--- config.mk ---
export PLATFORM = asap7
export DESIGN_NAME = tdm_demux
export DESIGN_NICKNAME = d
export VERILOG_FILES = /design/src/rtl/tdm_demux_pkg.sv /design/src/rtl/tdm_demux.sv
export SDC_FILE = /design/constraint.sdc
export NUM_CORES = 1
export LEC_CHECK = 0
export BUFFER_PORTS_ARGS = -buffer_cell BUFx4_ASAP7_75t_R
export CAP_MARGIN = 20
export CORE_ASPECT_RATIO = 0.5
export CORE_MARGIN = 2
export CORE_UTILIZATION = 40
export CORNER = TC
export DETAILED_ROUTE_END_ITERATION = 10
export PLACE_DENSITY = 0.7
export SYNTH_ARGS = -nofsm -noshare
export SYNTH_HDL_FRONTEND = slang
export SYNTH_SLANG_ARGS = --single-unit
--- constraint.sdc ---
# times in ps, capacitances in fF
create_clock -name clk -period 364 [get_ports clk]
set_input_delay 91 -clock clk [delete_from_list [all_inputs] [get_ports clk]]
set_output_delay 91 -clock clk [all_outputs]
set_load 1 [all_outputs]
--- src/rtl/tdm_demux_pkg.sv ---
// Shared definitions for the TDM select/mux path (demux receive side and mux-side framer).
//   tdm_state_e : frame alignment state, StHunt (searching for sync) / StLocked (aligned)
//   CH_DEFAULT, W_DEFAULT : default channel count and word width
//   SLOT_W, BIT_W : slot and bit counter widths for the default geometry
package tdm_demux_pkg;

  localparam int unsigned CH_DEFAULT = 4;
  localparam int unsigned W_DEFAULT  = 8;
  localparam int unsigned SLOT_W     = $clog2(CH_DEFAULT);
  localparam int unsigned BIT_W      = $clog2(W_DEFAULT);

  typedef enum logic [0:0] {
    StHunt   = 1'b0,
    StLocked = 1'b1
  } tdm_state_e;

endpackage

--- src/rtl/tdm_demux.sv ---
// TDM demultiplexer: splits one channel-interleaved serial stream (slot k = channel k) back into
// CH parallel W-bit words. Locks on frame_sync at slot 0, presents a full word set with a
// one-cycle out_valid strobe and flags alignment violations with a one-cycle sync_err strobe.
// Ports:
//   clk        : clock, all logic on posedge
//   rst        : synchronous active-high reset
//   din        : serial bit of current slot
//   din_valid  : qualifies din/frame_sync; nothing moves while low
//   frame_sync : marks the slot-0 bit of each frame
//   out_data   : channel k word at out_data[k*W +: W]
//   out_valid  : one-cycle strobe, out_data updated
//   locked     : frame alignment held
//   slot       : slot index expected for the next accepted bit
//   sync_err   : one-cycle strobe, alignment violation
module tdm_demux
  import tdm_demux_pkg::*;
#(
  parameter int unsigned CH = CH_DEFAULT,
  parameter int unsigned W  = W_DEFAULT
) (
  input  logic                    clk,
  input  logic                    rst,
  input  logic                    din,
  input  logic                    din_valid,
  input  logic                    frame_sync,
  output logic [CH*W-1:0]         out_data,
  output logic                    out_valid,
  output logic                    locked,
  output logic [$clog2(CH)-1:0]   slot,
  output logic                    sync_err
);

  localparam int unsigned SlotW = $clog2(CH);
  localparam int unsigned BitW  = $clog2(W);

  localparam logic [SlotW-1:0] SlotLast = SlotW'(CH - 1);
  localparam logic [BitW-1:0]  BitLast  = BitW'(W - 1);

  tdm_state_e       state_q, state_d;
  logic [SlotW-1:0] slot_q, slot_d;
  logic [BitW-1:0]  bit_cnt_q, bit_cnt_d;
  logic [W-1:0]     sh_q [CH];
  logic [W-1:0]     sh_d [CH];
  logic [CH*W-1:0]  out_data_q, out_data_d;
  logic             out_valid_q, out_valid_d;
  logic             sync_err_q, sync_err_d;

  always_comb begin
    state_d     = state_q;
    slot_d      = slot_q;
    bit_cnt_d   = bit_cnt_q;
    sh_d        = sh_q;
    out_data_d  = out_data_q;
    out_valid_d = 1'b0;
    sync_err_d  = 1'b0;

    if (din_valid) begin
      unique case (state_q)
        StHunt: begin
          if (frame_sync) begin
            // Sync bit opens a fresh word set as channel 0's first bit.
            state_d   = StLocked;
            for (int k = 0; k < CH; k++) sh_d[k] = '0;
            sh_d[0]   = {{(W-1){1'b0}}, din};
            slot_d    = SlotW'(1);
            bit_cnt_d = '0;
          end
        end

        StLocked: begin
          if (frame_sync && (slot_q != '0)) begin
            // Early sync: realign on this bit, dropping the partial set.
            sync_err_d = 1'b1;
            for (int k = 0; k < CH; k++) sh_d[k] = '0;
            sh_d[0]    = {{(W-1){1'b0}}, din};
            slot_d     = SlotW'(1);
            bit_cnt_d  = '0;
          end else if (!frame_sync && (slot_q == '0)) begin
            // Missing sync: alignment lost, bit dropped.
            sync_err_d = 1'b1;
            state_d    = StHunt;
            for (int k = 0; k < CH; k++) sh_d[k] = '0;
            slot_d     = '0;
            bit_cnt_d  = '0;
          end else begin
            sh_d[slot_q] = {sh_q[slot_q][W-2:0], din};
            if (slot_q == SlotLast) begin
              slot_d = '0;
              if (bit_cnt_q == BitLast) begin
                bit_cnt_d   = '0;
                out_valid_d = 1'b1;
                // Uses sh_d so the final bit of the last channel is included.
                for (int k = 0; k < CH; k++) out_data_d[k*W +: W] = sh_d[k];
              end else begin
                bit_cnt_d = bit_cnt_q + BitW'(1);
              end
            end else begin
              slot_d = slot_q + SlotW'(1);
            end
          end
        end

        default: state_d = StHunt;
      endcase
    end
  end

  always_ff @(posedge clk) begin
    if (rst) begin
      state_q     <= StHunt;
      slot_q      <= '0;
      bit_cnt_q   <= '0;
      for (int k = 0; k < CH; k++) sh_q[k] <= '0;
      out_data_q  <= '0;
      out_valid_q <= 1'b0;
      sync_err_q  <= 1'b0;
    end else begin
      state_q     <= state_d;
      slot_q      <= slot_d;
      bit_cnt_q   <= bit_cnt_d;
      for (int k = 0; k < CH; k++) sh_q[k] <= sh_d[k];
      out_data_q  <= out_data_d;
      out_valid_q <= out_valid_d;
      sync_err_q  <= sync_err_d;
    end
  end

  assign out_data  = out_data_q;
  assign out_valid = out_valid_q;
  assign sync_err  = sync_err_q;
  assign slot      = slot_q;
  assign locked    = (state_q == StLocked);

endmodule

## After elaboration in Yosys (flattened, before gate mapping)

Cells that the tools add are included.

- Add/sub/neg operators: 2
- Magnitude comparators: 2
- Eq/ne operators: 4
- Muxes and demuxes: 28
- Bitwise logic cells: 6
- Reduce and logical (&&, ||, !) cells: 11

Operators by type and width:

| cell | number |
|---|---|
| $mux 32 | 3 |
| $pmux 32 s2 | 1 |
| $bwmux 32 | 1 |
| $bmux 8 s2 | 1 |
| $demux 8 s2 | 1 |
| $mux 3 | 5 |
| $mux 7 | 2 |
| $mux 2 | 4 |
| $mux 8 | 1 |
| $mux 1 | 6 |
| $pmux 3 s2 | 1 |
| $reduce_and 6->1 | 1 |
| $reduce_or 6->1 | 1 |
| $not 1->1 | 5 |
| $ne 4x1->1 const B | 1 |
| $pmux 2 s2 | 1 |
| $add 3x1->3 const B | 1 |
| $eq 3x3->1 const B | 1 |
| $ge 3x3->1 const B | 1 |
| $logic_and 1x1->1 | 3 |
| $lt 3x1->1 const B | 1 |
| $not 2->3 | 1 |
| $reduce_and 3->1 | 1 |
| $reduce_or 3->1 | 1 |
| 8 further kinds | 8 |

- Register bits: 72
- Input bits: 5
- Output and inout port bits: 37
- Logic and storage cells: 63

## Longest topological paths before layout

Gate-level depths: netlist (run 1).

- Word-level depth: 9
- Depth in mapped cells: 6

## Worst setup path after synthesis (run 1)

Ideal clock, no wire load.

- Kind: input -> register
- Start: input frame_sync
- End: register out_data_q[2], in the netlist out_data[2]
- Setup time: 21.2 ps
- Arrival: 245.2 ps
- Data required time: 342.8 ps
- Setup slack: 97.6 ps
- Cell stages on the path: 5
- Cell sequence: OR4x1 > OR4x2 > BUFx6f > AND2x2 > AOI211x1

- Longest elaborated chain between the ends: 4
- Elaborated cells between the ends (all ways): 6

Ends and longest elaborated chain:

| item | RTL line | source |
|---|---|---|
| start: declaration | tdm_demux.sv:25 | `input logic frame_sync,` |
| $logic_not 1->1 | tdm_demux.sv:78 | `end else if (!frame_sync && (slot_q == '0)) begin` |
| $logic_and 1x1->1 | tdm_demux.sv:78 |  |
| $not 1->1 (no source line) | n/a |  |
| $reduce_and 6->1 (no source line) * | n/a |  |
| end signal: assignment | tdm_demux.sv:122 | `out_data_q <= out_data_d;` |
| end: declaration | tdm_demux.sv:44 | `logic [CH*W-1:0] out_data_q, out_data_d;` |

Mark *: on every way between the ends. The rest lies on a longest branch, timed or not.
A chain may end at the register's enable or synchronous reset.

## Final worst setup path (run 1)

- Start: register slot_q[0], in the netlist slot[0]
- End: output slot[0]

RTL lines:

| item | RTL line | source |
|---|---|---|
| start: declaration | tdm_demux.sv:40 | `logic [SlotW-1:0] slot_q, slot_d;` |
| start signal: assignment | tdm_demux.sv:119 | `slot_q <= slot_d;` |
| end: declaration | tdm_demux.sv:29 | `output logic [$clog2(CH)-1:0] slot,` |

No word-level cell between the ends.

==> impl_metrics.py, run 1 <==
metrics = {
    "cells_and_area": {
        "area_growth_pct": 14.2,
        "final_util_pct": 47.1,
        "multiInputGateArea_um2": 22.8,
        "seq_area_um2": 21.0,
        "drive_gt1_share_pct": 30.9,
        "n_antenna_cell": 0,
        "nNetsFinal": 391,
        "fillers": 578,
    },
    "sta": {
        "layout_worst_path_cycle_share_pct": 91.3,
        "min_period_ps": 332,
        "fmax_mhz": 3010,
        "finalMaxSlewViolations": 0,
        "fin_setup_tns_ps": 0,
        "worst_pin_slew_ps": 87.4,
        "rsz0062_at_grt": "no",
        "finClkSkew_ps": 3.58,
        "relSlewSlack_pct": 72.7,
        "hold_viol_final": 0,
        "setup_viol": 0,
    },
    "die": {
        "die_h_um": 11.8,
        "start_util_pct": 41.2,
        "die_x_um": 19.5,
        "ios": 42,
        "core-area_um2": 117,
        "die-area_um2": 229,
        "rows": 28,
    },
    "worst_setup_path": {
        "reg2reg_to": "sh_q[10]",
        "r2r_cells": 6,
        "cp_max_fo": 11,
        "crit_arrival_ps": 241,
        "crit_required_ps": 273,
        "cp-end-kind": "output port",
        "cp-start-kind": "flip-flop",
        "rrSetupSlack_ps": 81,
        "rr_startpoint": "slot[1]",
        "critPathKind": "reg2out",
    },
    "detailed_routing": {
        "wl_per_cell_um": 1.94,
        "drc": 0,
        "dr.pass1.iters": 2,
        "ant_nets": 0,
        "routed_via_density": 6.97,
        "wl_um": 869,
        "vias": 3117,
        "drt_first_iter_violations": 45,
    },
    "logic_synthesis": {
        "synth_cells": 348,
        "synth-simple-area-share_pct": 17.4,
        "async_flop_share_pct": 0,
        "syn_area_um2": 48.1,
        "synthAdderAreaFrac_pct": 0,
        "synthDominantCellAreaShare_pct": 43.6,
        "synth_nets": 353,
        "synth_compound_area_share_pct": 29.8,
        "ys_types": 27,
        "syn_area_per_cell_um2": 0.138,
        "synth_largest_area_cell": "DFFHQNx1",
        "yosys-top-cells-count": "72 x DFFHQNx1, 46 x INVx1, 42 x AND2x2",
        "seq_area_frac_synth_pct": 43.6,
        "ys.flop_type": "DFFHQNx1",
        "synthMostInstantiatedCell": "DFFHQNx1",
        "synth_comb_area_leader": "compound AO/OA/AOI/OAI gates",
        "synth-xor-area-share_pct": 0.333,
        "ys_ff_latch": 72,
        "yosysWarnings": 1,
        "synth_area_leaders": "DFFHQNx1 44%, AOI211x1 11%, OAI22x1 9.4%",
    },
    "cts": {
        "cts_made_buffers": 9,
        "clk_pin_slew_ps": 24,
        "cts_tree": "done",
        "cts-resized-gates": 0,
        "hold_buffers": 0,
        "htreeDepth": 3,
        "cts.sink_count": 72,
        "clk_path_buf_depth": 2,
        "clockRootBuffer": "BUFx4",
        "clock_latency_ps": 63,
        "cts_setup_buffers": 0,
    },
    "place": {
        "port_buffers": 41,
        "dp_hpwl_um": 598,
        "gp_congestion": 0.546,
    },
    "job": {
        "cap_violations": 0,
    },
    "outcome": {
        "status": "completed",
    },
    "power_and_ir_drop": {
        "p_leak_nw": 53.6,
        "irDropWorstVdd_mv": 2.13,
        "powerDensity_nw_per_um2": 8350,
    },
    "grt": {
        "grt_max_degree": 32,
        "gr-total-overflow": 0,
        "grt_pass1_vias": 2812,
        "grtUsageTotal_pct": 4.68,
        "grt_pass1_wl_um": 1410,
    },
    "min_path": {
        "whs_endpoint": "sh_q[15]",
        "hold_path.startpoint": "sh_q[15]",
        "min_path_cells": 1,
        "hold_path_class": "reg2reg",
    },
}
-- flip-flops by register name, indices dropped and copies added, names as in the netlist --
register / count
sync_err: 1
sh_q: 32
locked: 1
bit_cnt_q: 3
out_data: 32
out_valid: 1
slot: 2
-- worst max path at each step --
stage	start	end	slack, ps	depth (start not counted)
after floorplan	frame_sync	out_data[2]	98	5
after global placement	frame_sync	out_data[0]	61	6
after detailed placement	frame_sync	out_data[0]	60	6
after CTS	slot[0]	slot[0]	29	2
after global routing	slot[0]	slot[0]	20	2
final	slot[0]	slot[0]	32	2
-- cell usage in the layout, fill, tap and decap left out, types with 2 or more instances in the layout --
cell type	count
OR4x1	2
OR3x1	4
AOI211x1	31
AO21x1	37
DFFHQNx1	72
AND4x1	4
BUFx10	2
AO32x1	2
AND2x2	42
BUFx4	50
AND3x1	27
BUFx3	11
OR2x2	2
NOR2x1	3
NAND2x1	6
OAI22x1	31
AOI21x1	2
INVx1	46
OA21x2	3
-- power by group --
group / leakage [nW] / internal, W / switching, W
registers: 15.8 / 0.000234 / 0.00000157
logic: 35.1 / 0.0000124 / 0.0000214
clock network: 2.81 / 0.000105 / 0.0000846
-- final cells by class --
type                       count  area share (%)
sequential                    72            38.2
multi-input combinational    203            41.6
clock inverter                 2           0.318
inverter                      47            3.77
tap                           56            2.97
timing repair buffer          53            9.63
clock buffer                  14            3.55
-- routing by layer --
layer  wire length (µm)  GRT usage [%]  vias to the layer above  share of wire, %
M5                   26           1.31                        0               3.0
M4                   72           1.94                       35               8.3
M3                  383           8.23                      151                44
M7                    0              0                        -                 0
M6                    0              0                        0                 0
M2                  386           11.4                     1655                44
M1                    -              -                     1276                 -
-- worst max-delay path: stages (launching register included) --
cell	delay [ps]
DFFHQNx1	78
INVx1	56
BUFx4	44
-- stage by stage --
| step | area (µm²) | worst slack, ps | hold slack (ps) | cells | total power (W) |
|---|---|---|---|---|---|
| 2_1_floorplan | 48.1 | 97.6 | 50.7 | 348 | 0.000274 |
| 3_3_place_gp | 52.8 | 60.9 | 51.9 | 431 | 0.000279 |
| 3_5_place_dp | 52.8 | 59.6 | 52.5 | 431 | 0.000279 |
| 4_1_cts | 55.0 | 29.4 | 52.3 | 447 | 0.000462 |
| 5_1_grt | 55.0 | 19.9 | 53.9 | 447 | 0.000471 |
| 6_report | 55.0 | 31.8 | 52.1 | 447 | 0.000459 |
-- cell families (layout without fill, tap and decap cells) --
family,Yosys count,after routing
xor+xnor,1,1
buf+inv,73,116
flops,72,72
simple gates,93,93
compound gates,109,109
(Power assumes the default switching activity.)
==> inputs of run 2 (changes only) <==
BUFFER_PORTS_ARGS = -buffer_cell BUFx2_ASAP7_75t_R   (was -buffer_cell BUFx4_ASAP7_75t_R)
SLEW_MARGIN = 20   (was not set)
==> impl_metrics.py, run 2 (same netlist as run 1, synthesis figures left out) <==
metrics = {
    "cells_and_area": {
        "nNetsFinal": 389,
        "fillers": 596,
        "n_antenna_cell": 0,
        "area_growth_pct": 10.6,
        "seq_area_um2": 21.0,
        "final_cell_mix": "72 x DFFHQNx1, 46 x INVx1, 42 x AND2x2, 42 x BUFx2, 37 x AO21x1",
        "multiInputGateArea_um2": 22.8,
        "drive_gt1_share_pct": 30.2,
        "mostFrequentLayoutCell": "DFFHQNx1",
    },
    "sta": {
        "fmax_mhz": 2950,
        "worst_pin_slew_ps": 108,
        "setup_viol": 0,
        "finClkSkew_ps": 4.61,
        "min_period_ps": 339,
        "finalMaxSlewViolations": 0,
        "fin_setup_tns_ps": 0,
        "layout_worst_path_cycle_share_pct": 93.1,
        "rsz0062_at_grt": "no",
        "relSlewSlack_pct": 66.2,
        "hold_viol_final": 0,
    },
    "detailed_routing": {
        "route.m4.wl_um": 64,
        "wl_m2_um": 393,
        "vias": 3158,
        "ant_nets": 0,
        "drt_first_iter_violations": 70,
        "drc": 0,
        "wl_m3_um": 369,
        "wl_per_cell_um": 1.95,
        "routed_via_density": 7.13,
        "wl_um": 862,
        "dr.pass1.iters": 4,
    },
    "min_path": {
        "min_path_cells": 1,
        "whs_endpoint": "sh_q[31]",
        "hold_path_class": "reg2reg",
        "hold_path.startpoint": "sh_q[31]",
    },
    "power_and_ir_drop": {
        "irDropWorstVdd_mv": 2.54,
        "p_leak_nw": 49.1,
        "power_frac_comb_pct": 7.7,
        "fin_total_pwr_w": 0.000430,
        "p_int_w": 0.000327,
        "pwr-share-seq_pct": 54.7,
        "p_sw_share_pct": 23.9,
        "p_clk_share_pct": 37.5,
        "switching_power_w": 0.000102,
        "powerDensity_nw_per_um2": 8070,
    },
    "die": {
        "rows": 28,
        "core-area_um2": 117,
        "ios": 42,
        "die_x_um": 19.5,
        "start_util_pct": 41.2,
        "die-area_um2": 229,
        "die_h_um": 11.8,
    },
    "grt": {
        "grt_pass1_wl_um": 1390,
        "grt_pass1_vias": 2878,
        "grt_max_degree": 33,
        "grtUsageTotal_pct": 4.60,
        "gr-total-overflow": 0,
    },
    "worst_setup_path": {
        "cp_max_fo": 22,
        "cpPeakStageDelay_ps": 56,
        "path_buf_inv": 3,
        "crit_path_cell_trace": "BUFx3 > INVx1 > BUFx2",
        "cp-end-kind": "output port",
        "rr_startpoint": "bit_cnt_q[0]",
        "cp_top_family": "buffers and inverters",
        "crit_required_ps": 273,
        "critPathKind": "reg2out",
        "cp-start-kind": "flip-flop",
        "reg2reg_to": "out_data[25]",
        "slowest_stage": "DFFHQNx1",
        "rrSetupSlack_ps": 85,
        "r2r_cells": 5,
        "crit_arrival_ps": 248,
    },
    "cts": {
        "cts_tree": "done",
        "cts-resized-gates": 0,
        "htreeDepth": 3,
        "clockRootBuffer": "BUFx4",
        "clk_path_buf_depth": 2,
        "clk_pin_slew_ps": 23,
        "cts_made_buffers": 9,
        "clock_latency_ps": 63,
        "hold_buffers": 0,
        "cts_setup_buffers": 0,
        "cts.sink_count": 72,
    },
    "outcome": {
        "status": "completed",
    },
    "job": {
        "cap_violations": 0,
    },
    "place": {
        "gp_congestion": 0.547,
        "dp_hpwl_um": 587,
        "port_buffers": 41,
    },
}
## run 2: per-layer routing
layer / GRT usage, % / up-vias / share of wire [%]
M7: 0 / - / 0
M6: 0 / 0 / 0
M5: 1.54 / 0 / 3.9
M4: 1.81 / 33 / 7.4
M3: 8.18 / 164 / 43
M2: 11.0 / 1691 / 46
M1: - / 1270 / -
## run 2: worst max path at each step
stage	startpoint	end	slack, ps	depth (start not counted)
after floorplan	frame_sync	out_data[2]	98	5
after CTS	slot[1]	slot[1]	21	3
after global placement	frame_sync	out_data[29]	46	6
after detailed placement	frame_sync	out_data[27]	43	6
after global routing	slot[1]	slot[1]	13	3
final	slot[1]	slot[1]	25	3
## run 2: area by class of cell
class	count	share of cell area, %
Clock buffer	12	2.90
Tap cell	56	3.07
Timing Repair Buffer	51	7.48
Multi-Input combinational cell	203	42.9
Clock inverter	2	0.274
Sequential cell	72	39.5
Inverter	47	3.89
## run 2: power by group through the flow
| stage | combinational (W) | sequential [W] | clock (W) |
|---|---|---|---|
| floorplan | 0.0000291 | 0.000245 | 0 |
| finish | 0.0000331 | 0.000235 | 0.000161 |
| detailed placement | 0.0000330 | 0.000245 | 0 |
| CTS | 0.0000331 | 0.000235 | 0.000163 |
| global route | 0.0000345 | 0.000235 | 0.000170 |
| global placement | 0.0000331 | 0.000245 | 0 |
## run 2: stage by stage
stage / instances / utilization, % / setup WS, ps / hold WS [ps] / area, µm²
after global placement: 429 / 44.1 / 46.1 / 51.8 / 51.5
after floorplan: 348 / - / 97.6 / 50.7 / 48.1
final: 443 / 45.6 / 25.2 / 52.2 / 53.2
after CTS: 443 / 45.6 / 21.3 / 52.3 / 53.2
after detailed placement: 429 / 44.1 / 43.2 / 52.0 / 51.5
after global routing: 443 / 45.6 / 12.6 / 53.3 / 53.2
==> inputs of run 3 (changes only) <==
CELL_PAD_IN_SITES_DETAIL_PLACEMENT = 0   (was not set)
CELL_PAD_IN_SITES_GLOBAL_PLACEMENT = 2   (was not set)
PLACE_DENSITY = 0.92   (was 0.7)
RECOVER_POWER = 100   (was not set)
==> impl_metrics.py, run 3 (same netlist as run 1, synthesis figures left out) <==
metrics = {
    "sta": {
        "setup_viol": 0,
        "rsz0062_at_grt": "no",
        "min_period_ps": 343,
        "finalMaxSlewViolations": 0,
        "relSlewSlack_pct": 58.0,
        "hold_viol_final": 0,
        "setup_slack_ps": 20.8,
        "fmax_mhz": 2910,
        "worst_pin_slew_ps": 134,
        "finClkSkew_ps": 3.67,
        "layout_worst_path_cycle_share_pct": 94.3,
        "fin_setup_tns_ps": 0,
    },
    "grt": {
        "grtUsageTotal_pct": 5.03,
        "gr-total-overflow": 0,
        "grt_pass1_vias": 3040,
        "grt_max_degree": 33,
        "grt_pass1_wl_um": 1530,
    },
    "worst_setup_path": {
        "crit_arrival_ps": 399,
        "rrSetupSlack_ps": 21,
        "cp-start-kind": "flip-flop",
        "cp-end-kind": "flip-flop",
        "path_buf_inv": 2,
        "slowest_stage": "DFFHQNx1",
        "cp_max_fo": 32,
        "crit_top_cell": "NAND2x1",
        "crit_path_cell_trace": "BUFx2 > NAND2x1 > XNOR2x2 > NAND2x1 > BUFx3 > OAI22x1",
        "critPathKind": "reg2reg",
        "crit_required_ps": 420,
        "cpPeakStageDelay_ps": 81,
        "cp_top_family": "buffers and inverters",
    },
    "min_path": {
        "hold_path_class": "reg2reg",
    },
    "cells_and_area": {
        "final_cell_mix": "72 x DFFHQNx1, 47 x INVx1, 44 x BUFx2",
        "nNetsFinal": 387,
        "n_antenna_cell": 0,
        "fillers": 585,
        "drive_gt1_share_pct": 30.0,
        "mostFrequentLayoutCell": "DFFHQNx1",
        "multiInputGateArea_um2": 22.8,
        "final_util_pct": 46.0,
        "stdcell_area_um2": 53.7,
        "area_growth_pct": 11.7,
        "seq_area_um2": 21.0,
    },
    "place": {
        "dp_hpwl_um": 648,
        "pre_cts_ws_ps": 41.0,
        "port_buffers": 41,
        "gp_congestion": 0.530,
        "place_area_um2": 51.4,
    },
    "cts": {
        "cts_tree": "done",
        "clockRootBuffer": "BUFx4",
        "clock_latency_ps": 63,
        "htreeDepth": 3,
        "cts-resized-gates": 0,
        "hold_buffers": 0,
        "cts_setup_buffers": 0,
        "clk_pin_slew_ps": 23,
        "cts_made_buffers": 9,
        "clk_path_buf_depth": 2,
        "cts.sink_count": 72,
    },
    "power_and_ir_drop": {
        "irDropWorstVdd_mv": 2.31,
        "p_leak_nw": 49.6,
        "fin_total_pwr_w": 0.000486,
        "powerDensity_nw_per_um2": 9040,
    },
    "detailed_routing": {
        "route.m4.wl_um": 71,
        "wl_per_cell_um": 2.08,
        "routed_via_density": 7.04,
        "drc": 0,
        "dr.pass1.iters": 4,
        "wl_m2_um": 387,
        "ant_nets": 0,
        "drt_first_iter_violations": 54,
        "wl_m3_um": 431,
        "wl_um": 923,
        "vias": 3119,
    },
    "outcome": {
        "status": "completed",
    },
    "die": {
        "die_h_um": 11.8,
        "die-area_um2": 229,
        "rows": 28,
        "core-area_um2": 117,
        "start_util_pct": 41.2,
        "ios": 42,
        "die_x_um": 19.5,
    },
    "job": {
        "cap_violations": 0,
    },
}
-- run 3: changes by cell type in the layout (fill, tap and decap cells not counted) --
cell and delta:
BUFx3 -4, BUFx10 +2, BUFx2 +2, BUFx24 +1
BUFx4f +1, BUFx6f -1, INVx1 +1, INVx2 -1
INVx3 -1
-- run 3: worst paths after layout --
kind | cells past startpoint | startpoint | endpoint
max | 6 | slot[0] | sh_q[22]
min | 1 | sh_q[31] | sh_q[31]
max reg2reg | 6 | slot[0] | sh_q[22]
min reg2reg | 1 | sh_q[31] | sh_q[31]
-- run 3: through the flow --
stage                     cells  hold WS (ps)
final                       443          52.2
after CTS                   443          52.4
after global routing        443          53.1
after detailed placement    427          52.6
after global placement      427          51.9
after floorplan             348          50.7
-- run 3: where the power goes --
part	total, W	internal [W]	switching (W)
Combinational	0.0000324	0.0000111	0.0000213
Clock	0.000218	0.000133	0.0000849
Sequential	0.000236	0.000234	0.00000165
-- run 3: layout make-up --
class / count / share of cell area (%)
clock buffer: 15 / 4.53
clock inverter: 1 / 0.136
inverter: 47 / 3.83
multi-input combinational: 203 / 42.5
sequential: 72 / 39.1
tap: 56 / 3.04
timing repair buffer: 49 / 6.89
-- run 3: routing by layer --
| metal | track usage, % | part of all wire (%) |
|---|---|---|
| M2 | 11.4 | 42 |
| M3 | 9.83 | 47 |
| M4 | 1.69 | 7.7 |
| M5 | 1.47 | 3.6 |
| M6 | 0 | 0 |
| M7 | 0 | 0 |
-- run 3: worst register-to-register path, stage by stage (launching register included) --
cell and delay (ps):
DFFHQNx1 81, BUFx2 55, NAND2x1 26, XNOR2x2 50, NAND2x1 19, BUFx3 64
OAI22x1 42
